The PDK used here is IHP SG13G2 with a modified .lib file: the timing, capacitance and power values were changed, while the .lef, .gds and wire RC files are unchanged. All results below are for the modified .lib, and differ from what the original PDK gives.

## config.mk

```make
export PLATFORM = ihp-sg13g2
export DESIGN_NAME = sw_sample_capture
export DESIGN_NICKNAME = d
export VERILOG_FILES = /design/src/rtl/tdnn_pkg.sv /design/src/rtl/sample_fifo.sv /design/src/rtl/sw_sample_capture.sv
export SDC_FILE = /design/constraint.sdc
export NUM_CORES = 1
export LEC_CHECK = 0
export BUFFER_PORTS_ARGS = -buffer_cell sg13g2_buf_2
export CORE_UTILIZATION = 50
export DETAILED_ROUTE_END_ITERATION = 12
export LIB_FILES = /design/modified/sg13g2_stdcell_typ_1p20V_25C.lib
export MAX_ROUTING_LAYER = Metal4
export PLACE_DENSITY = 0.78
export RECOVER_POWER = 100
export SETUP_SLACK_MARGIN = 0.2
export SYNTH_ARGS = -nofsm -noshare
export SYNTH_HDL_FRONTEND = slang
export SYNTH_SLANG_ARGS = --single-unit
```

## constraint.sdc

```tcl
create_clock -name topclk -period 1.2 [get_ports topclk]
set_input_delay 0.18 -clock topclk [delete_from_list [all_inputs] [get_ports topclk]]
set_output_delay 0.18 -clock topclk [all_outputs]
set_load 0.02 [all_outputs]
```

## src/rtl/tdnn_pkg.sv

```systemverilog
// Shared types and constants for the TDNN sample path.
//   SIG_SIZE    : sample width, tied to the 16 board slide switches
//   btn_state_t : capture-button debounce states
//   sample_t    : signed sample word handed to the TDNN core
package tdnn_pkg;

    localparam int unsigned SIG_SIZE = 16;

    typedef enum logic [1:0] {
        IDLE,
        PRESS_WAIT,
        HELD,
        RELEASE_WAIT
    } btn_state_t;

    typedef logic signed [SIG_SIZE-1:0] sample_t;

endpackage

```

## src/rtl/sample_fifo.sv

```systemverilog
// First-word-fall-through sample FIFO with valid/ready read side.
//   clk, rst  : clock, synchronous active-high reset
//   push/data : write strobe and sample to store
//   ready     : consumer takes head this cycle (ignored while empty)
//   head      : oldest stored sample, meaningful while valid = 1
//   valid     : FIFO not empty
//   count     : number of entries held
//   overflow  : sticky, a push was dropped because the FIFO was full
module sample_fifo
    import tdnn_pkg::*;
#(
    parameter int unsigned DEPTH = 4
) (
    input  logic                    clk,
    input  logic                    rst,
    input  logic                    push,
    input  sample_t                 data,
    input  logic                    ready,
    output sample_t                 head,
    output logic                    valid,
    output logic [$clog2(DEPTH):0]  count,
    output logic                    overflow
);

    localparam int unsigned AW = $clog2(DEPTH);
    localparam int unsigned CW = AW + 1;

    sample_t         mem [DEPTH];
    logic [AW-1:0]   rd_ptr;
    logic [AW-1:0]   wr_ptr;
    logic            pop_c;
    logic            full_c;
    logic            push_ok_c;

    assign valid     = (count != '0);
    assign full_c    = (count == CW'(DEPTH));
    assign pop_c     = valid && ready;
    // A pop on the same edge frees the slot the write pointer is sitting on.
    assign push_ok_c = push && (!full_c || pop_c);
    assign head      = mem[rd_ptr];

    // Storage, pointers, occupancy and sticky overflow.
    always_ff @(posedge clk) begin
        if (rst) begin
            for (int i = 0; i < int'(DEPTH); i++) begin
                mem[i] <= '0;
            end
            rd_ptr   <= '0;
            wr_ptr   <= '0;
            count    <= '0;
            overflow <= 1'b0;
        end else begin
            if (push_ok_c) begin
                mem[wr_ptr] <= data;
                wr_ptr      <= wr_ptr + AW'(1);
            end
            if (pop_c) begin
                rd_ptr <= rd_ptr + AW'(1);
            end
            case ({push_ok_c, pop_c})
                2'b10:   count <= count + CW'(1);
                2'b01:   count <= count - CW'(1);
                default: count <= count;
            endcase
            if (push && !push_ok_c) begin
                overflow <= 1'b1;
            end
        end
    end

endmodule

```

## src/rtl/sw_sample_capture.sv

```systemverilog
// Switch/button sample capture front end for the TDNN core.
// Synchronises and debounces 16 slide switches and a capture button; each
// debounced press pushes the debounced switch word into a FWFT FIFO whose
// head is offered to the consumer with a valid/ready handshake.
//   topclk, rst : clock, synchronous active-high reset
//   sw, btn     : raw asynchronous switches and capture button
//   sig_out     : FIFO head sample, valid while sig_valid = 1
//   sig_valid   : FIFO not empty
//   sig_ready   : consumer accepts sig_out this cycle
//   fifo_count  : entries held
//   overflow    : sticky, a capture was dropped on a full FIFO
module sw_sample_capture
    import tdnn_pkg::*;
#(
    parameter int unsigned DEBOUNCE_CYCLES = 1000000,
    parameter int unsigned FIFO_DEPTH      = 4
) (
    input  logic                          topclk,
    input  logic                          rst,
    input  logic [SIG_SIZE-1:0]           sw,
    input  logic                          btn,
    output sample_t                       sig_out,
    output logic                          sig_valid,
    input  logic                          sig_ready,
    output logic [$clog2(FIFO_DEPTH):0]   fifo_count,
    output logic                          overflow
);

    localparam int unsigned CW = $clog2(DEBOUNCE_CYCLES + 1);
    localparam logic [CW-1:0] CNT_LAST = CW'(DEBOUNCE_CYCLES - 1);

    logic [SIG_SIZE-1:0] sw_meta;
    logic [SIG_SIZE-1:0] sw_s;
    logic                btn_meta;
    logic                btn_s;
    logic [SIG_SIZE-1:0] sw_last;
    sample_t             sw_db;
    logic [CW-1:0]       sw_cnt;
    logic [CW-1:0]       b_cnt;
    btn_state_t          state;
    logic                push_c;

    // Two-flop synchronisers for switches and button.
    always_ff @(posedge topclk) begin
        if (rst) begin
            sw_meta  <= '0;
            sw_s     <= '0;
            btn_meta <= 1'b0;
            btn_s    <= 1'b0;
        end else begin
            sw_meta  <= sw;
            sw_s     <= sw_meta;
            btn_meta <= btn;
            btn_s    <= btn_meta;
        end
    end

    // Switch word debounce: any bit change restarts the shared stability count.
    always_ff @(posedge topclk) begin
        if (rst) begin
            sw_last <= '0;
            sw_db   <= '0;
            sw_cnt  <= '0;
        end else if (sw_s != sw_last) begin
            sw_last <= sw_s;
            sw_cnt  <= '0;
        end else if (sw_cnt == CNT_LAST) begin
            sw_db <= sample_t'(sw_last);
        end else begin
            sw_cnt <= sw_cnt + CW'(1);
        end
    end

    // Button debounce FSM; one counter is reused for press and release.
    always_ff @(posedge topclk) begin
        if (rst) begin
            state <= IDLE;
            b_cnt <= '0;
        end else begin
            case (state)
                IDLE: begin
                    if (btn_s) begin
                        state <= PRESS_WAIT;
                        b_cnt <= '0;
                    end
                end
                PRESS_WAIT: begin
                    if (!btn_s) begin
                        state <= IDLE;
                    end else if (b_cnt == CNT_LAST) begin
                        state <= HELD;
                    end else begin
                        b_cnt <= b_cnt + CW'(1);
                    end
                end
                HELD: begin
                    if (!btn_s) begin
                        state <= RELEASE_WAIT;
                        b_cnt <= '0;
                    end
                end
                RELEASE_WAIT: begin
                    if (btn_s) begin
                        state <= HELD;
                    end else if (b_cnt == CNT_LAST) begin
                        state <= IDLE;
                    end else begin
                        b_cnt <= b_cnt + CW'(1);
                    end
                end
                default: begin
                    state <= IDLE;
                    b_cnt <= '0;
                end
            endcase
        end
    end

    // Push strobe coincides with the PRESS_WAIT -> HELD edge so the FIFO
    // write lands on that same edge.
    assign push_c = (state == PRESS_WAIT) && btn_s && (b_cnt == CNT_LAST);

    sample_fifo #(
        .DEPTH (FIFO_DEPTH)
    ) u_fifo (
        .clk      (topclk),
        .rst      (rst),
        .push     (push_c),
        .data     (sw_db),
        .ready    (sig_ready),
        .head     (sig_out),
        .valid    (sig_valid),
        .count    (fifo_count),
        .overflow (overflow)
    );

endmodule

```

## ihp-sg13g2_excerpts/config.mk

```make
# From ihp-sg13g2/config.mk (excerpt)
# A value set with ?= is a default, which the design's own settings replace.
export DONT_USE_CELLS += \
sg13g2_lgcp_1 \
sg13g2_sighold \
sg13g2_slgcp_1 \
sg13g2_dfrbp_2
export IO_PLACER_V ?= Metal2
export IO_PLACER_H ?= Metal3
export MIN_ROUTING_LAYER    ?= Metal2
export MAX_ROUTING_LAYER    ?= Metal5
```

## ihp-sg13g2_excerpts/tech.lef

```lef
# From ihp-sg13g2/lef/sg13g2_tech.lef (excerpt)
LAYER Metal2
  TYPE ROUTING ;
  DIRECTION VERTICAL ;
  PITCH 0.48 ;
  WIDTH 0.20 ;
END Metal2
LAYER Metal3
  TYPE ROUTING ;
  DIRECTION HORIZONTAL ;
  PITCH 0.42 ;
  WIDTH 0.20 ;
END Metal3
LAYER Metal4
  TYPE ROUTING ;
  DIRECTION VERTICAL ;
  PITCH 0.48 ;
  WIDTH 0.20 ;
END Metal4
LAYER Metal5
  TYPE ROUTING ;
  DIRECTION HORIZONTAL ;
  PITCH 0.42 ;
  WIDTH 0.20 ;
END Metal5
# From ihp-sg13g2/lef/sg13g2_stdcell.lef (excerpt)
SITE CoreSite
  CLASS CORE ;
  SIZE 0.48 BY 3.78 ;
END CoreSite
```

## ihp-sg13g2_excerpts/setRC.tcl

```tcl
# From ihp-sg13g2/setRC.tcl (excerpt)
# kohm/um and pF/um, for estimates until the routed wires are extracted.
set_layer_rc -layer Metal2 -resistance 2.53519E-03 -capacitance 1.69121E-04
set_layer_rc -layer Metal3 -resistance 1.54329E-03 -capacitance 1.82832E-04
set_layer_rc -layer Metal4 -resistance 6.31424E-04 -capacitance 1.66454E-04
set_layer_rc -layer Metal5 -resistance 6.84051E-04 -capacitance 8.57431E-05
set_wire_rc -signal -resistance 2.07259E-03 -capacitance 1.73072E-04
set_wire_rc -clock -resistance 2.48603E-03 -capacitance 1.44812E-04
```

## ihp-sg13g2_excerpts/modified/cells.lib

```liberty
/* modified .lib (not the original values) */
/* Excerpt of the modified library that the flow read. It holds, for a selection of cell families,
   the type with the most total area after synthesis of run 1. It also covers part of the worst
   setup path after layout of run 1. Delay tables are given for some arcs of that path, cut to the
   rows and columns near its slews and loads. Where several tables fit an arc's edges, the slowest
   sets its delay; tables that set no delay on this path are left out. The other tables are samples,
   cut to their first index points. Other cells, attributes and tables are omitted. */
/* /design/modified/sg13g2_stdcell_typ_1p20V_25C.lib (modified) */
library (sg13g2_stdcell_typ_1p20V_25C) {
  delay_model : table_lookup;
  capacitive_load_unit (1,pf);
  leakage_power_unit : "1pW";
  time_unit : "1ns";
  voltage_unit : "1V";
  input_threshold_pct_fall : 50;
  input_threshold_pct_rise : 50;
  nom_voltage : 1.2;
  output_threshold_pct_fall : 50;
  output_threshold_pct_rise : 50;
  slew_lower_threshold_pct_fall : 20;
  slew_lower_threshold_pct_rise : 20;
  slew_upper_threshold_pct_fall : 80;
  slew_upper_threshold_pct_rise : 80;
  power_lut_template (POWER_7x7ds1) {
    variable_1 : input_transition_time;
    variable_2 : total_output_net_capacitance;
  }
  lu_table_template (TIMING_DELAY_7x7ds1) {
    variable_1 : input_net_transition;
    variable_2 : total_output_net_capacitance;
  }
  power_lut_template (passive_POWER_7x1ds1) {
    variable_1 : input_transition_time;
  }
  cell (sg13g2_a21oi_1) {
    area : 9.072;
    cell_leakage_power : 174.005;
    pin (Y) {
      direction : "output";
      function : "!((A1*A2)+B1)";
      timing () {
        related_pin : "A1";
        timing_sense : negative_unate;
        timing_type : combinational;
        cell_rise (TIMING_DELAY_7x7ds1) {
          index_1 ("0.0186, 0.0966, 0.174");
          index_2 ("0.001, 0.0234");
          values ( \
            "0.0361209, 0.137601", \
            "0.0559388, 0.162595", \
            "0.0667872, 0.183608" \
          );
        }
      }
    }
    pin (A1) {
      direction : "input";
      capacitance : 0.00301392;
    }
    pin (A2) {
      direction : "input";
      capacitance : 0.00304949;
    }
    pin (B1) {
      direction : "input";
      capacitance : 0.00287829;
    }
  }
  cell (sg13g2_and2_1) {
    area : 9.072;
    cell_leakage_power : 111.464;
    pin (X) {
      direction : "output";
      function : "(A*B)";
      timing () {
        related_pin : "A";
        timing_sense : positive_unate;
        timing_type : combinational;
        cell_rise (TIMING_DELAY_7x7ds1) {
          index_1 ("0.0186, 0.0966, 0.174");
          index_2 ("0.001, 0.0234");
          values ( \
            "0.0841978, 0.171554", \
            "0.125079, 0.213671", \
            "0.151906, 0.241548" \
          );
        }
      }
    }
    pin (A) {
      direction : "input";
      capacitance : 0.00239001;
    }
    pin (B) {
      direction : "input";
      capacitance : 0.00238395;
    }
  }
  cell (sg13g2_buf_1) {
    area : 7.2576;
    cell_leakage_power : 161.063;
    pin (X) {
      direction : "output";
      function : "A";
      timing () {
        related_pin : "A";
        timing_sense : positive_unate;
        timing_type : combinational;
        cell_rise (TIMING_DELAY_7x7ds1) {
          index_1 ("0.0966, 0.174, 0.3294");
          index_2 ("0.001, 0.0234");
          values ( \
            "0.102058, 0.18355", \
            "0.127659, 0.210058", \
            "0.163477, 0.249326" \
          );
        }
      }
    }
    pin (A) {
      direction : "input";
      capacitance : 0.00151647;
    }
  }
  cell (sg13g2_buf_2) {
    area : 9.072;
    pin (X) {
      direction : "output";
      function : "A";
      timing () {
        related_pin : "A";
        timing_sense : positive_unate;
        timing_type : combinational;
        cell_fall (TIMING_DELAY_7x7ds1) {
          index_1 ("0.0186, 0.0966, 0.174");
          index_2 ("0.001, 0.0468");
          values ( \
            "0.0750887, 0.150759", \
            "0.119714, 0.196983", \
            "0.149054, 0.228666" \
          );
        }
      }
    }
    pin (A) {
      direction : "input";
      capacitance : 0.0017549;
    }
  }
  cell (sg13g2_dfrbpq_1) {
    area : 48.9888;
    cell_leakage_power : 530.937;
    pin (Q) {
      direction : "output";
      function : "IQ";
    }
    pin (CLK) {
      direction : "input";
      capacitance : 0.00221574;
      internal_power () {
        rise_power (passive_POWER_7x1ds1) {
          index_1 ("0.0186, 0.0966, 0.174");
          values ( \
            "0.0117096, 0.0113001, 0.0113281" \
          );
        }
      }
    }
    pin (D) {
      direction : "input";
      capacitance : 0.0011357;
    }
    pin (RESET_B) {
      direction : "input";
      capacitance : 0.00406933;
    }
    ff (IQ,IQN) {
      clear : "RESET_B'";
      clocked_on : "CLK";
      next_state : "D";
    }
  }
  cell (sg13g2_dfrbpq_2) {
    area : 50.8032;
    pin (Q) {
      direction : "output";
      function : "IQ";
      timing () {
        related_pin : "CLK";
        timing_sense : non_unate;
        timing_type : rising_edge;
        cell_rise (TIMING_DELAY_7x7ds1) {
          index_1 ("0.0186, 0.0966");
          index_2 ("0.001, 0.0468, 0.078, 0.1296");
          values ( \
            "0.133983, 0.191396, 0.226243, 0.28353", \
            "0.164022, 0.221428, 0.256249, 0.31361" \
          );
        }
      }
    }
    pin (CLK) {
      direction : "input";
      capacitance : 0.00222325;
    }
    pin (D) {
      direction : "input";
      capacitance : 0.00113862;
    }
    pin (RESET_B) {
      direction : "input";
      capacitance : 0.00410458;
    }
    ff (IQ,IQN) {
      clear : "RESET_B'";
      clocked_on : "CLK";
      next_state : "D";
    }
  }
  cell (sg13g2_inv_1) {
    area : 5.4432;
    cell_leakage_power : 97.655;
    pin (Y) {
      direction : "output";
      function : "!(A)";
      timing () {
        related_pin : "A";
        timing_sense : negative_unate;
        timing_type : combinational;
        cell_rise (TIMING_DELAY_7x7ds1) {
          index_1 ("0.0186, 0.0966");
          index_2 ("0.001, 0.0234, 0.039");
          values ( \
            "0.0261172, 0.107819, 0.162734", \
            "0.0505884, 0.161771, 0.218874" \
          );
        }
      }
    }
    pin (A) {
      direction : "input";
      capacitance : 0.00255203;
    }
  }
  cell (sg13g2_mux2_1) {
    area : 18.144;
    cell_leakage_power : 199.535;
    pin (X) {
      direction : "output";
      function : "(!S*A0)+(S*A1)";
      internal_power () {
        related_pin : "S";
        rise_power (POWER_7x7ds1) {
          index_1 ("0.0186, 0.0966, 0.174");
          index_2 ("0.001, 0.0234");
          values ( \
            "0.00707988, 0.00737675", \
            "0.00700864, 0.00729045", \
            "0.0069843, 0.00721089" \
          );
        }
      }
    }
    pin (A0) {
      direction : "input";
      capacitance : 0.00239127;
    }
    pin (A1) {
      direction : "input";
      capacitance : 0.00248076;
    }
    pin (S) {
      direction : "input";
      capacitance : 0.00434327;
    }
  }
  cell (sg13g2_mux4_1) {
    area : 38.1024;
    pin (X) {
      direction : "output";
      function : "(A0*(!S0*!S1))+(A1*(S0*!S1))+(A2*(!S0*S1))+(A3*(S0*S1))";
      timing () {
        related_pin : "S0";
        timing_sense : negative_unate;
        timing_type : combinational;
        when : "(A2 * !A3 * S1)";
        cell_fall (TIMING_DELAY_7x7ds1) {
          index_1 ("0.0186, 0.0966");
          index_2 ("0.001, 0.0234, 0.039");
          values ( \
            "0.251337, 0.355755, 0.407646", \
            "0.302412, 0.406648, 0.458679" \
          );
        }
      }
    }
    pin (A0) {
      direction : "input";
      capacitance : 0.00239286;
    }
    pin (A1) {
      direction : "input";
      capacitance : 0.00237338;
    }
    pin (A2) {
      direction : "input";
      capacitance : 0.0023917;
    }
    pin (A3) {
      direction : "input";
      capacitance : 0.00244482;
    }
    pin (S0) {
      direction : "input";
      capacitance : 0.00709395;
    }
    pin (S1) {
      direction : "input";
      capacitance : 0.00431552;
    }
  }
  cell (sg13g2_nand2_1) {
    area : 7.2576;
    cell_leakage_power : 66.6214;
    pin (Y) {
      direction : "output";
      function : "!(A*B)";
      timing () {
        related_pin : "A";
        timing_sense : negative_unate;
        timing_type : combinational;
        cell_rise (TIMING_DELAY_7x7ds1) {
          index_1 ("0.0186, 0.0966");
          index_2 ("0.001, 0.0234, 0.039");
          values ( \
            "0.0197647, 0.0755685, 0.113184", \
            "0.0380239, 0.112676, 0.151633" \
          );
        }
      }
    }
    pin (A) {
      direction : "input";
      capacitance : 0.00279935;
    }
    pin (B) {
      direction : "input";
      capacitance : 0.00288878;
    }
  }
  cell (sg13g2_nor2b_1) {
    area : 9.072;
    cell_leakage_power : 149.797;
    pin (Y) {
      direction : "output";
      function : "!(A+!B_N)";
      timing () {
        related_pin : "A";
        timing_sense : negative_unate;
        timing_type : combinational;
        cell_rise (TIMING_DELAY_7x7ds1) {
          index_1 ("0.0186, 0.0966, 0.174");
          index_2 ("0.001, 0.0234");
          values ( \
            "0.0300237, 0.142875", \
            "0.049516, 0.172856", \
            "0.0600239, 0.201282" \
          );
        }
      }
      internal_power () {
        related_pin : "B_N";
        rise_power (POWER_7x7ds1) {
          index_1 ("0.0186, 0.0966");
          index_2 ("0.001, 0.0234, 0.039");
          values ( \
            "0.0054573, 0.0056665, 0.00565156", \
            "0.00533269, 0.00560046, 0.00571764" \
          );
        }
      }
    }
    pin (A) {
      direction : "input";
      capacitance : 0.00266037;
    }
    pin (B_N) {
      direction : "input";
      capacitance : 0.002062;
    }
  }
  cell (sg13g2_o21ai_1) {
    area : 9.072;
    cell_leakage_power : 176.03;
    pin (Y) {
      direction : "output";
      function : "!((A1+A2)*B1)";
      timing () {
        related_pin : "A1";
        timing_sense : negative_unate;
        timing_type : combinational;
        cell_rise (TIMING_DELAY_7x7ds1) {
          index_1 ("0.0186, 0.0966, 0.174");
          index_2 ("0.001, 0.0234, 0.039");
          values ( \
            "0.0474575, 0.158775, 0.234999", \
            "0.0676973, 0.181783, 0.258207", \
            "0.0808576, 0.201473, 0.278177" \
          );
        }
      }
    }
    pin (A1) {
      direction : "input";
      capacitance : 0.00310183;
    }
    pin (A2) {
      direction : "input";
      capacitance : 0.00307335;
    }
    pin (B1) {
      direction : "input";
      capacitance : 0.00295286;
    }
  }
  cell (sg13g2_or3_1) {
    area : 12.7008;
    cell_leakage_power : 101.196;
    pin (X) {
      direction : "output";
      function : "(A+B+C)";
      timing () {
        related_pin : "A";
        timing_sense : positive_unate;
        timing_type : combinational;
        cell_rise (TIMING_DELAY_7x7ds1) {
          index_1 ("0.0186, 0.0966");
          index_2 ("0.001, 0.0234");
          values ( \
            "0.0548729, 0.112367", \
            "0.0896257, 0.147455" \
          );
        }
      }
    }
    pin (A) {
      direction : "input";
      capacitance : 0.00256829;
    }
    pin (B) {
      direction : "input";
      capacitance : 0.00250235;
    }
    pin (C) {
      direction : "input";
      capacitance : 0.00237905;
    }
  }
  cell (sg13g2_tiehi) {
    area : 7.2576;
    cell_leakage_power : 84.7765;
    pin (L_HI) {
      direction : "output";
      function : "1";
    }
  }
  cell (sg13g2_xor2_1) {
    area : 14.5152;
    cell_leakage_power : 194.058;
    pin (X) {
      direction : "output";
      function : "(A^B)";
      timing () {
        related_pin : "A";
        timing_sense : non_unate;
        timing_type : combinational;
        cell_rise (TIMING_DELAY_7x7ds1) {
          index_1 ("0.0186, 0.0966, 0.174");
          index_2 ("0.001, 0.0234, 0.039");
          values ( \
            "0.0751695, 0.244054, 0.359722", \
            "0.111795, 0.286422, 0.402467", \
            "0.134208, 0.322086, 0.439103" \
          );
        }
      }
    }
    pin (A) {
      direction : "input";
      capacitance : 0.00476857;
    }
    pin (B) {
      direction : "input";
      capacitance : 0.00426256;
    }
  }
}
```

The following results are with the modified .lib, not the original.
# ---- Word-level counts from Yosys, hierarchy flattened
# Memories as Yosys holds them, arrays and structs flattened. A register that Yosys moved wholly into a read port is not among the register bits.
# Cells that the tools add are included.
dict set report op_classes {
  n_addsub 6
  multipliers 0
  n_div 0
  magnitude_cmp 0
  eq_ne 15
  shift 0
  mux 24
  bitwise_logic 1
  reduce_logical 16
}
# cell count
set op_table {}
lappend op_table {{$mux W20} 5}
lappend op_table {{$pmux W20 S4} 1}
lappend op_table {{$add A20 B1 Y20 const B} 2}
lappend op_table {{$eq A20 B20 Y1 const B} 2}
lappend op_table {{$mux W2} 9}
lappend op_table {{$mux W16} 1}
lappend op_table {{$ne A16 B16 Y1} 1}
lappend op_table {{$reduce_or A16 Y1} 1}
lappend op_table {{$ne A2 B2 Y1 const B} 4}
lappend op_table {{$pmux W2 S4} 1}
lappend op_table {{$reduce_and A4 Y1} 2}
lappend op_table {{$eq A2 B2 Y1 const B} 3}
lappend op_table {{$mux W1} 6}
lappend op_table {{$ne A3 B3 Y1 const B} 2}
lappend op_table {{$pmux W3 S2} 1}
lappend op_table {{$logic_and A1 B1 Y1} 5}
lappend op_table {{$add A2 B1 Y2 const B} 2}
lappend op_table {{$eq A2 B1 Y1 const B} 2}
lappend op_table {{$add A3 B1 Y3 const B} 1}
lappend op_table {{$eq A3 B3 Y1 const B} 1}
lappend op_table {{$reduce_bool A3 Y1} 1}
lappend op_table {{$sub A3 B1 Y3 const B} 1}
lappend op_table {{$logic_not A1 Y1} 2}
lappend op_table {{$logic_not A2 Y1} 1}
lappend op_table {{other kinds (5)} 5}
dict set report word_totals {
  register_bits 116
  latch_bits 0
  mem_bits_rw 64
  romBits 0
  in_bits 20
  memories 1
}
# memory depth word_bits rd rd_clocked_by_memory_dff write_ports line
set mem_list {}
lappend mem_list {u_fifo.mem 4 16 1 1 4 sample_fifo.sv:28} ;# sample_t mem [DEPTH];

# ---- Depth between registers and ports, before layout
# Gate-level depths: netlist of run 1.
dict set report logic_depth {
  word_depth 9
  depth_mapped 10
  mapped_depth_nobuf 5
}

# ---- Modules after synthesis
# From an unflattened synthesis of run 1, not the netlist that was laid out.
dict set report unflattened {
  hier_cells 794
  area_unflattened_um2 15395.2
}
# module instances cells_each area_each_um2 seq_area_each_um2
set by_module_without_submodules {}
lappend by_module_without_submodules {sw_sample_capture 1 429 8462.4 5290.8}
lappend by_module_without_submodules {sample_fifo 1 365 6932.8 3625.2}

# ---- Worst setup path after synthesis of run 1
# No wires, ideal clock.
dict set report synth_path {
  path_type {reg-to-reg}
  from {register sw_cnt[1]}
  to {register sw_db[2]}
  setup_time_ns 0.100
  arrival_ns 1.260
  path_slack_ns -0.160
  path_stages_with_launch 11
  path_cell_list {dfrbpq_1 > buf_8 > nand4_1 > buf_4 > nor3_2 > and4_1 > buf_8 > nor2b_2 > buf_8 > buf_16 > mux2_1}
}
dict set report synth_via {
  elab_chain_len 2
}
# element line
set synth_lines {}
lappend synth_lines {{start, declared} sw_sample_capture.sv:38} ;# logic [CW-1:0] sw_cnt;
lappend synth_lines {{start signal, assigned} sw_sample_capture.sv:70} ;# sw_cnt <= sw_cnt + CW'(1);
lappend synth_lines {{$eq A20 B20 Y1} sw_sample_capture.sv:67} ;# end else if (sw_cnt == CNT_LAST) begin
lappend synth_lines {{$reduce_and A2 Y1 (no source line)} n/a}
lappend synth_lines {{end signal, assigned} sw_sample_capture.sv:68} ;# sw_db <= sample_t'(sw_last);
lappend synth_lines {{end, declared} sw_sample_capture.sv:37} ;# sample_t sw_db;
# Every way passes these cells.
# A chain may end at the register's enable or synchronous reset.

# ---- The excerpt's cells in the synthesized netlist of run 1
# lib_cell count total_area_um2
set synth_cells_by_type {}
lappend synth_cells_by_type {dfrbpq_1 182 8916.0}
lappend synth_cells_by_type {nor2b_1 119 1079.6}
lappend synth_cells_by_type {mux2_1 54 979.8}
lappend synth_cells_by_type {mux4_1 16 609.6}
lappend synth_cells_by_type {buf_1 64 464.5}
lappend synth_cells_by_type {a21oi_1 47 426.4}
lappend synth_cells_by_type {xor2_1 29 420.9}
lappend synth_cells_by_type {nand2_1 48 348.4}
lappend synth_cells_by_type {buf_2 17 154.2}
lappend synth_cells_by_type {o21ai_1 14 127.0}
lappend synth_cells_by_type {inv_1 17 92.5}
lappend synth_cells_by_type {and2_1 10 90.7}
lappend synth_cells_by_type {or3_1 4 50.8}
lappend synth_cells_by_type {tiehi 1 7.3}
lappend synth_cells_by_type {{other types (20)} 199 2173.7}
lappend synth_cells_by_type {{all cells} 821 15941.3}

# ---- Slew, load and delay along the final worst setup path of run 1
# With extracted wires. A load is pins plus wire; the timer also models wire resistance, so a delay can differ from the table's value at that load.
dict set report layout_launch {
  path_type {reg-to-output}
  launch_clock_arrival_ns 0.4162
}
# lib_cell pins edges wire_delay_in_ns input_transition_ns fanout load_cap_pF arc_delay_ns
set layout_path_arcs {}
lappend layout_path_arcs {dfrbpq_2 CLK->Q rise->rise 0.0000 0.0307 8 0.0774 0.2278}
lappend layout_path_arcs {buf_1 A->X rise->rise 0.0043 0.1308 1 0.0104 0.1475}
lappend layout_path_arcs {mux4_1 S0->X rise->fall 0.0001 0.0655 1 0.0061 0.3058}
lappend layout_path_arcs {buf_2 A->X fall->fall 0.0001 0.0599 1 0.0255 0.1393}
dict set report layout_capture {
  arrival_ns 1.2417
  t_required_ns 1.0200
  path_slack_ns -0.2217
}

The following results are with the modified .lib, not the original.
==> results of run 1 <==
Yosys cell counts, drive strengths merged:
| cell type | count | area share |
|---|---|---|
| a21o | 1 | 0.00080 |
| a21oi | 47 | 0.027 |
| and2 | 10 | 0.0057 |
| and3 | 4 | 0.0032 |
| and4 | 4 | 0.0036 |
| buf | 94 | 0.058 |
| dfrbpq | 182 | 0.56 |
| inv | 17 | 0.0058 |
| mux2 | 54 | 0.061 |
| mux4 | 16 | 0.038 |
| nand2 | 49 | 0.023 |
| nand2b | 38 | 0.022 |
| nand3 | 12 | 0.0068 |
| nand3b | 5 | 0.0040 |
| nand4 | 19 | 0.013 |
| nor2 | 45 | 0.020 |
| nor2b | 120 | 0.069 |
| nor3 | 17 | 0.010 |
| nor4 | 17 | 0.014 |
| o21ai | 14 | 0.0080 |
| or2 | 4 | 0.0023 |
| or3 | 4 | 0.0032 |
| or4 | 2 | 0.0018 |
| tiehi | 1 | 0.00046 |
| xnor2 | 16 | 0.015 |
| xor2 | 29 | 0.026 |
cell usage in the layout, fill, tap and decap left out, types with 31 or more instances in the layout:
cell and instances:
buf_2 47, nand2_2 36, nand2b_1 37, nor2b_1 119
mux2_1 54, dfrbpq_1 176, nor2_1 31, buf_8 83
tiehi 182, buf_16 31, buf_1 133
worst max-delay path by stage:
stage	slack [ps]	endpoint
floorplan	-160	sw_db[2]$_SDFFE_PP0P_
global placement	-70	u_fifo.mem[0][15]$_SDFFCE_PN0P_
detailed placement	-90	u_fifo.mem[1][2]$_SDFFCE_PN0P_
CTS	-240	sig_out[1]
global route	-310	sig_out[12]
finish	-220	sig_out[6]
power by group:
part	switching, uW	internal, uW	total, uW
Clock	1610	3220	4830
Combinational	187	138	325
Sequential	19.0	8770	8790
Total	1810	12100	13900
cell type report:
type,instances,area share
flip-flops and latches,182,0.404
multi-input cells,527,0.296
repair buffers,263,0.161
clock buffers,59,0.0747
tie cells,182,0.0598
inverters,17,0.00436
timing repair:
item | CTS | global route
hold buffers | 17 | 0
cloned | 0 | 0
hold endpoints to repair | 17 | 0
setup endpoints to repair | 146 | 148
pin swaps | 60 | 40
gates resized for setup | 144 | 71
setup buffers | 34 | 15
state kept, by name, summed over array words and instances (netlist names), 2 cells and up, named ones only:
| signal | cells |
|---|---|
| b_cnt | 20 |
| u_fifo.wr_ptr | 2 |
| u_fifo.rd_ptr | 2 |
| sw_cnt | 20 |
| sw_s | 16 |
| u_fifo.mem | 64 |
| state | 2 |
| sw_last | 16 |
| u_fifo.count | 3 |
| sw_db | 16 |
| sw_meta | 16 |
metal layers:
| layer | vias up | GRT usage | routed length (um) |
|---|---|---|---|
| Metal1 | 3525 | - | - |
| Metal2 | 2933 | 0.226 | 17800 |
| Metal3 | 108 | 0.116 | 10700 |
| Metal4 | 0 | 0.000582 | 521 |
| Metal5 | - | - | 0 |
through the flow:
step           instance area, um2  utilization  hold WS, ps  setup TNS (ps)  instances
2_1_floorplan               17800            -          197           -2660       1002
6_report                    22100        0.713          128          -10290       1230
3_5_place_dp                18100        0.585          198           -4180       1105
4_1_cts                     21600        0.696          101           -6490       1215
5_1_grt                     22100        0.713         87.9          -23260       1230
3_3_place_gp                18100        0.585          198           -1610       1105
logic make-up after synthesis:
| family | after synthesis | share of synthesized area |
|---|---|---|
| simple gates | 350 | 0.201 |
| flops | 182 | 0.559 |
| buf+inv | 111 | 0.0635 |
| mux | 70 | 0.0997 |
| compound gates | 62 | 0.0355 |
| xor+xnor | 45 | 0.0410 |
| other cells | 1 | 0.000455 |
tightest hold or removal path, delay by kind of cell:
family	cells	cell delay (ps)
buf+inv	2	200
simple gates	2	130
==> summary.txt, run 1 <==
Status
  • Status: complete, but fails checks
  • Failing checks: max-fanout violations, negative setup slack

Die
  • Site row count: 46
  • # IOs: 41
  • Overall die area: ~46000 um2
  • Starting Density: 0.515
  • Chip Width: 214 um
  • Core area: between 30000 and 40000 um2
  • Tap Count: 0
  • Die height: 214 um

Critical path
  • Worst path arrival time: 1240 ps
  • Reg2reg path depth: 9
  • CP delay by family, top: multiplexers
  • Kind of end point of the critical path: output port
  • R2r setup slk: -110 ps
  • RR Startpoint: b_cnt[19]$_SDFFE_PP0P_
  • Worst setup SP type: register
  • Crit-path max FO: 8
  • WP depth: 3
  • Data required, critical path: 1020 ps
  • End of the worst register-to-register path: b_cnt[3]$_SDFFE_PP0P_
  • WS Path Type: reg -> out
  • CP max stage cell: mux4_1
  • CP bufs+invs: 2
  • CP max stage delay: 310 ps
  • Crit-path cells: buf_1 -> mux4_1 -> buf_2

Synth
  • Synthesized area: around 16000 um2
  • Synthesized flop and latch total: between 150 and 200
  • Sequential share of the synthesized area: 0.559
  • Post-Syn Instances: between 800 and 900
  • Unique masters post-synth: 34
  • Synth warnings: 1
  • Syn avg cell area: roughly 19 um2

Placement
  • Post-Place Worst Slack: -92.2 ps
  • IO buf count: 40
  • DP HPWL: 17.9 mm
  • Gpl congestion: between 0.5 and 0.6

Timing
  • Hold Vio Cnt, Final: 0
  • Final period util: 1.18
  • Crit path time final: ~1400 ps
  • Worst-Margin Slew: around 400 ps
  • RSZ-0062 raised after global routing: yes
  • Max-fanout violation count: 1
  • # setup viols final: between 100 and 150
  • Clk_skew: roughly 13 ps
  • Max-Slew Margin vs Limit: 0.845
  • Max-slew violation count: 0
  • Max Fclk: about 700 MHz
  • Setup ws final: -222 ps

Power and ir drop
  • Post-layout total power: roughly 14000 uW
  • Leakage: 1.04 uW
  • Worst vdd ir: approximately 6400 uV
  • Power per cell area: approximately 630 nW/um2

Layout
  • FF/Latch Area: ~8900 um2
  • Layout net count: 1242
  • Share of cells above drive strength 1: 0.232
  • ANT cells: 0
  • Fill count: about 1200
  • Multi-input logic area: about 6500 um2
  • Area delta synth->final: 38.5%

Global routing
  • Largest net degree at the start of global routing: 17
  • Gr usage total: 0.114
  • GRT Residual Overflow: 0
  • Initial antenna violation count: 0
  • Vias in the first global route: approximately 6800
  • First-pass GRT wire length: 44.3 mm

Worst hold path
  • Hold path endpoint: u_fifo.count[0]$_SDFFE_PP0P_
  • HP Class: in -> reg
  • Hold Startpoint: sig_ready
  • Hold Path Cell Cnt: 4

Clock tree
  • # clock sinks: 182
  • H-tree depth: 5
  • Clock root buffer: buf_8
  • Clk buf depth: 3
  • CTS tree: done
  • Clk slew on worst S/H paths: about 30 ps
  • Clock Latency Late Sink: around 420 ps
  • TritonCTS Buffers: between 40 and 50

Detailed routing
  • DR pass1 iterations: 4
  • Remaining DRCs: 0
  • Vias post-DR: 6566
  • Post-route ant nets: 0
  • Avg Vias per Cell: roughly 5.3
  • Final wirelength: between 20 and 30 mm
  • WL per Instance: ~24 um
  • Initial DRC Count: 288

Flow run
  • Max cap viols: 0
No activity file was read; power rests on OpenSTA's default activity.
==> run 2, diff against run 1 <==
- CORE_UTILIZATION: 50 -> 39
- PLACE_DENSITY: 0.78 -> 0.65
The following results are with the modified .lib, not the original.
==> run 2 against run 1 <==
The flow still finishes with violations (max-fanout violations, negative setup slack). Flip-flop and latch count is the same. Core utilization is 16 points lower. Clock power fell by 1%. Critical path type unchanged.
==> summary.txt, run 2 (synthesis results as in run 1) <==
Power and ir drop
  • Switching part of the total: 0.125
  • Sequential Power Share: 0.634
  • Clk network pwr share: 0.344
  • Int Pwr: approximately 12000 uW
  • Combinational cell fraction of total power: 0.023
  • Worst vdd ir: 8880 uV
  • Leakage: around 1.8 uW
  • Post-layout total power: 13900 uW
  • Power per cell area: 617 nW/um2
  • NetSw: roughly 1700 uW

Timing
  • # setup viols final: 123
  • Setup ws final: -165 ps
  • Crit path time final: around 1400 ps
  • Max-Slew Margin vs Limit: 0.875
  • Max Fclk: roughly 730 MHz
  • Final period util: 1.14
  • Hold Vio Cnt, Final: 0
  • Max-fanout violation count: 1
  • Worst-Margin Slew: roughly 310 ps
  • Clk_skew: about 6.8 ps
  • Max-slew violation count: 0
  • WHS: roughly 130 ps
  • RSZ-0062 raised after global routing: yes

Clock tree
  • TritonCTS Buffers: slightly below 50
  • H-tree depth: 5
  • Clock Latency Late Sink: 400 ps
  • Clock root buffer: buf_8
  • Clk slew on worst S/H paths: roughly 30 ps
  • CTS tree: done
  • # clock sinks: between 150 and 200
  • Clk buf depth: 3

Detailed routing
  • Post-route ant nets: 0
  • Top sig layer: Metal4
  • WL per Instance: roughly 22 um
  • Metal3 wirelength from detailed routing: approximately 11 mm
  • DR pass1 iterations: 4
  • Metal4 Routed Length: 475 um
  • Remaining DRCs: 0
  • Initial DRC Count: roughly 290
  • Metal2 wire length: 15.6 mm
  • Vias post-DR: around 6300
  • Avg Vias per Cell: approximately 5.1
  • Final wirelength: about 27 mm

Global routing
  • Largest net degree at the start of global routing: 17
  • Initial antenna violation count: 0
  • Gr usage total: 0.0866
  • Vias in the first global route: between 6000 and 7000
  • First-pass GRT wire length: 42.1 mm
  • GRT Residual Overflow: 0

Die
  • # IOs: 41
  • Overall die area: roughly 56000 um2
  • Core area: around 40000 um2
  • Site row count: 53
  • Tap Count: 0
  • Chip Width: about 240 um
  • Die height: 237 um
  • Starting Density: 0.395

Critical path
  • Data required, critical path: a little over 1000 ps
  • CP max stage delay: ~310 ps
  • Kind of end point of the critical path: output port
  • Worst setup SP type: register
  • CP delay by family, top: multiplexers
  • WS Path Type: reg -> out
  • CP bufs+invs: 2
  • Crit-path max FO: 5
  • CP max stage cell: mux4_1
  • Crit-path cells: buf_8 -> mux4_1 -> buf_2
  • Worst path arrival time: 1190 ps

Layout
  • Largest Register: u_fifo.mem
  • Layout net count: 1267
  • FF/Latch Area: roughly 8900 um2
  • Commonest non-fill, non-tap cell in the layout: tiehi
  • Post-route cell area: 22500 um2
  • Area delta synth->final: 41.0%
  • Share of cells above drive strength 1: 0.237
  • Fill count: 2096
  • Multi-input logic area: between 6000 and 7000 um2
  • Max reg flops: 64
  • ANT cells: 0
  • Most frequent cells in the layout: tiehi, dfrbpq_1, buf_1, nor2b_1, buf_8
  • Largest regs: u_fifo.mem (64), b_cnt (20), sw_cnt (20)

Placement
  • Placed inst area: 18200 um2
  • Gpl congestion: 0.567
  • DP HPWL: roughly 18 mm
  • IO buf count: 40

Worst hold path
  • HP Class: in -> reg

Status
  • Failing checks: max-fanout violations, negative setup slack
  • Status: complete, but fails checks

Flow run
  • Max cap viols: 0
[run 2: cell count changes in the layout (fill, tap and decap cells not counted), moves of 3 or more]
cell | previous run | this run
dfrbpq_1 | 176 | 173
buf_8 | 83 | 80
buf_1 | 133 | 146
dfrbpq_2 | 6 | 9
buf_2 | 47 | 55
buf_16 | 31 | 38
[run 2: routing by layer]
metal | vias up | GRT usage
Metal5 | - | -
Metal4 | 0 | 0
Metal3 | 76 | 0.0964
Metal2 | 2709 | 0.161
Metal1 | 3556 | -
[run 2: worst paths after layout]
| path | from | end | slack [ps] | cells after the start |
|---|---|---|---|---|
| worst max-delay path | register | sig_out[12] | -170 | 3 |
| worst min-delay path | sig_ready | u_fifo.count[0]$_SDFFE_PP0P_ | 130 | 4 |
| worst max register to register | b_cnt[3]$_SDFFE_PP0P_ | u_fifo.mem[2][11]$_SDFFCE_PN0P_ | -160 | 9 |
| worst min register to register | sw_meta[4]$_SDFF_PP0_ | sw_s[4]$_SDFF_PP0_ | 200 | 1 |
[run 2: what timing repair did]
action / 4_1_cts / 5_1_grt
resized for setup: 161 / 70
gates cloned: 0 / 0
setup buffers: 34 / 25
setup endpoints to repair: 147 / 148
pin swaps: 60 / 23
hold endpoints to repair: 17 / 0
hold buffers: 17 / 0
[run 2: stage by stage]
step,utilization,std cells,setup TNS [ps],worst slack (ps)
2_1_floorplan,-,1002,-2660,-160
3_3_place_gp,0.452,1120,-3940,-113
3_5_place_dp,0.452,1120,-6710,-153
4_1_cts,0.539,1230,-8700,-207
5_1_grt,0.556,1255,-23600,-261
6_report,0.556,1255,-12610,-165
[run 2: final cells by class]
| cell class | instances | area share |
|---|---|---|
| Clock buffer | 59 | 0.0734 |
| Inverter | 17 | 0.00428 |
| Multi-Input combinational cell | 527 | 0.290 |
| Sequential cell | 182 | 0.397 |
| Tie cell | 182 | 0.0588 |
| Timing Repair Buffer | 288 | 0.176 |
[run 2: power by group through the flow]
stage	Sequential, uW	Combinational, uW	Clock, uW
2_1_floorplan	8870	190	0
3_3_place_gp	8870	256	0
3_5_place_dp	8880	259	0
4_1_cts	8790	299	4850
5_1_grt	8790	357	5110
6_report	8790	316	4770
[run 2: worst register-to-register path: stages (launching register included)]
cell      delay [ps]
dfrbpq_1         140
and3_1           160
buf_2            100
nand2_2           80
nor4_2           150
buf_1            120
nand4_1          100
buf_8            140
buf_16           100
mux2_1           170
==> run 3, diff against run 2 <==
==> constraint.sdc (replaced) <==
create_clock -name topclk -period 1.2 [get_ports topclk]
set_input_delay 0.06 -clock topclk [delete_from_list [all_inputs] [get_ports topclk]]
set_output_delay 0.06 -clock topclk [all_outputs]
set_load 0.02 [all_outputs]
The following results are with the modified .lib, not the original.
==> run 3 against run 2 <==
The run still ends with max-fanout violations, negative setup slack unresolved. Die area unchanged. Sequential power barely moved. Critical path type is now reg -> reg. Register-to-register slack barely moved. Clock skew shrank 0.99 ps. Flip-flop and latch count is the same. Sequential share of layout area increased by 0.34 points. Critical endpoint is now sw_cnt[7]$_SDFFE_PP0N_. Critical path depth increased by 9.
==> summary.txt, run 3 (synthesis results as in run 1) <==
Critical path
  • Kind of end point of the critical path: register
  • Most frequent CP cell: buf_1
  • Crit-path cells: nand4_1 -> nor3_2 -> buf_1 -> buf_1 -> buf_1 -> buf_1 -> buf_1 -> buf_2 -> buf_8 -> nand2_2 -> xor2_1 -> nor2_1
  • Worst setup SP type: register
  • Worst path arrival time: ~1700 ps
  • WS Path Type: reg -> reg
  • Crit-path max FO: 2
  • Data required, critical path: 1510 ps
  • CP max stage cell: dfrbpq_1
  • R2r setup slk: -170 ps
  • CP max stage delay: roughly 150 ps

Detailed routing
  • Initial DRC Count: ~200
  • DR pass1 iterations: 4
  • Post-route ant nets: 0
  • WL per Instance: between 20 and 25 um
  • Avg Vias per Cell: 5.05
  • Final wirelength: 26.4 mm
  • Vias post-DR: between 6000 and 7000
  • Remaining DRCs: 0

Layout
  • FF/Latch Area: slightly below 9000 um2
  • Largest Register: u_fifo.mem
  • Fill count: about 2100
  • Max reg flops: 64
  • Most frequent cells in the layout: tiehi, dfrbpq_1, buf_1, nor2b_1, buf_8
  • Commonest non-fill, non-tap cell in the layout: tiehi
  • Largest regs: u_fifo.mem (64), b_cnt (20), sw_cnt (20)
  • Share of cells above drive strength 1: 0.225
  • Finished Layout Cells: 1245
  • Layout net count: 1257
  • ANT cells: 0
  • Multi-input logic area: 6510 um2
  • Area delta synth->final: 39.7%

Clock tree
  • Clk buf depth: 3
  • Clock root buffer: buf_8
  • Clock Latency Late Sink: 410 ps
  • H-tree depth: 5
  • TritonCTS Buffers: 49
  • # clock sinks: approximately 180
  • Clk slew on worst S/H paths: ~30 ps
  • CTS tree: done

Die
  • Starting Density: 0.395
  • Overall die area: around 56000 um2
  • Core area: around 40000 um2
  • Tap Count: 0
  • Chip Width: around 240 um
  • Die height: between 200 and 250 um
  • # IOs: just over 40
  • Site row count: 53

Timing
  • Max Fclk: 731 MHz
  • RSZ-0062 raised after global routing: yes
  • Final period util: 1.14
  • Hold Vio Cnt, Final: 0
  • Worst-Margin Slew: roughly 260 ps
  • Max-fanout violation count: 1
  • # setup viols final: 115
  • Max-Slew Margin vs Limit: 0.896
  • Setup ws final: -169 ps
  • Crit path time final: 1370 ps
  • Clk_skew: slightly below 6 ps
  • Max-slew violation count: 0

Status
  • Failing checks: max-fanout violations, negative setup slack
  • Status: complete, but fails checks

Placement
  • IO buf count: 40
  • # placed instances: ~1100
  • Post-Place Worst Slack: -166 ps
  • DP HPWL: about 18 mm
  • Gpl congestion: approximately 0.57

Global routing
  • Largest net degree at the start of global routing: 17
  • Initial antenna violation count: 0
  • Vias in the first global route: 6740
  • Gr usage total: 0.0870
  • GRT Residual Overflow: 0
  • First-pass GRT wire length: 42.3 mm

Power and ir drop
  • Post-layout total power: 13900 uW
  • Leakage: about 1.8 uW
  • Worst vdd ir: 15800 uV
  • Power per cell area: slightly above 600 nW/um2

Flow run
  • Max cap viols: 0

Worst hold path
  • HP Class: in -> reg
-- run 3: cell types whose count changed in the layout (fill, tap and decap cells not counted), sizes merged --
cell and change:
buf -12, dlygate4sd3 +2
-- run 3: cell type report --
class | count | share of cell area
flip-flops and latches | 182 | 0.401
inverters | 17 | 0.00481
tie cells | 182 | 0.0593
clock buffers | 59 | 0.0740
repair buffers | 278 | 0.169
multi-input cells | 527 | 0.292
-- run 3: worst max-delay path, delay by kind of cell (launching register included) --
family                 cells  cell delay (ps)
flip-flops                 1              150
buffers and inverters      7              640
AND/OR/NAND/NOR            4              360
XOR/XNOR                   1              130
-- run 3: per-layer routing --
metal | vias to the layer above | share of wire | wire [um] | GRT usage
Metal5 | - | 0 | 0 | -
Metal4 | 0 | 0.014 | 365 | 0.000697
Metal3 | 74 | 0.40 | 10600 | 0.0964
Metal2 | 2671 | 0.58 | 15400 | 0.161
Metal1 | 3544 | - | - | -
-- run 3: power by group --
group / switching (uW) / internal [uW]
logic: 171 / 138
clock network: 1540 / 3220
registers: 16.4 / 8770
total: 1720 / 12100
-- run 3: metrics by stage --
stage	utilization	setup TNS, ps	hold WS (ps)	instance area (um2)
after detailed placement	0.447	-6120	198	18100
after floorplan	-	-2660	133	17700
after global placement	0.447	-4130	198	18100
final	0.552	-6380	33.4	22300
after CTS	0.534	-2260	-7.82	21600
after global routing	0.552	-16600	23.9	22300
-- run 3: what timing repair did --
action | in CTS | in global routing
hold endpoints to repair | 21 | 0
setup endpoints to repair | 145 | 147
gates resized for setup | 147 | 69
setup buffers | 40 | 28
pin swaps | 62 | 34
hold buffers | 19 | 0
-- run 3: final timing paths --
kind / cells after the start / start / to
max reg2reg: 12 / sw_cnt[3]$_SDFFE_PP0N_ / sw_cnt[7]$_SDFFE_PP0N_
min reg2reg: 1 / sw_meta[13]$_SDFF_PP0_ / sw_s[13]$_SDFF_PP0_
max: 12 / sw_cnt[3]$_SDFFE_PP0N_ / sw_cnt[7]$_SDFFE_PP0N_
min: 5 / sig_ready / u_fifo.overflow$_SDFFE_PP0P_
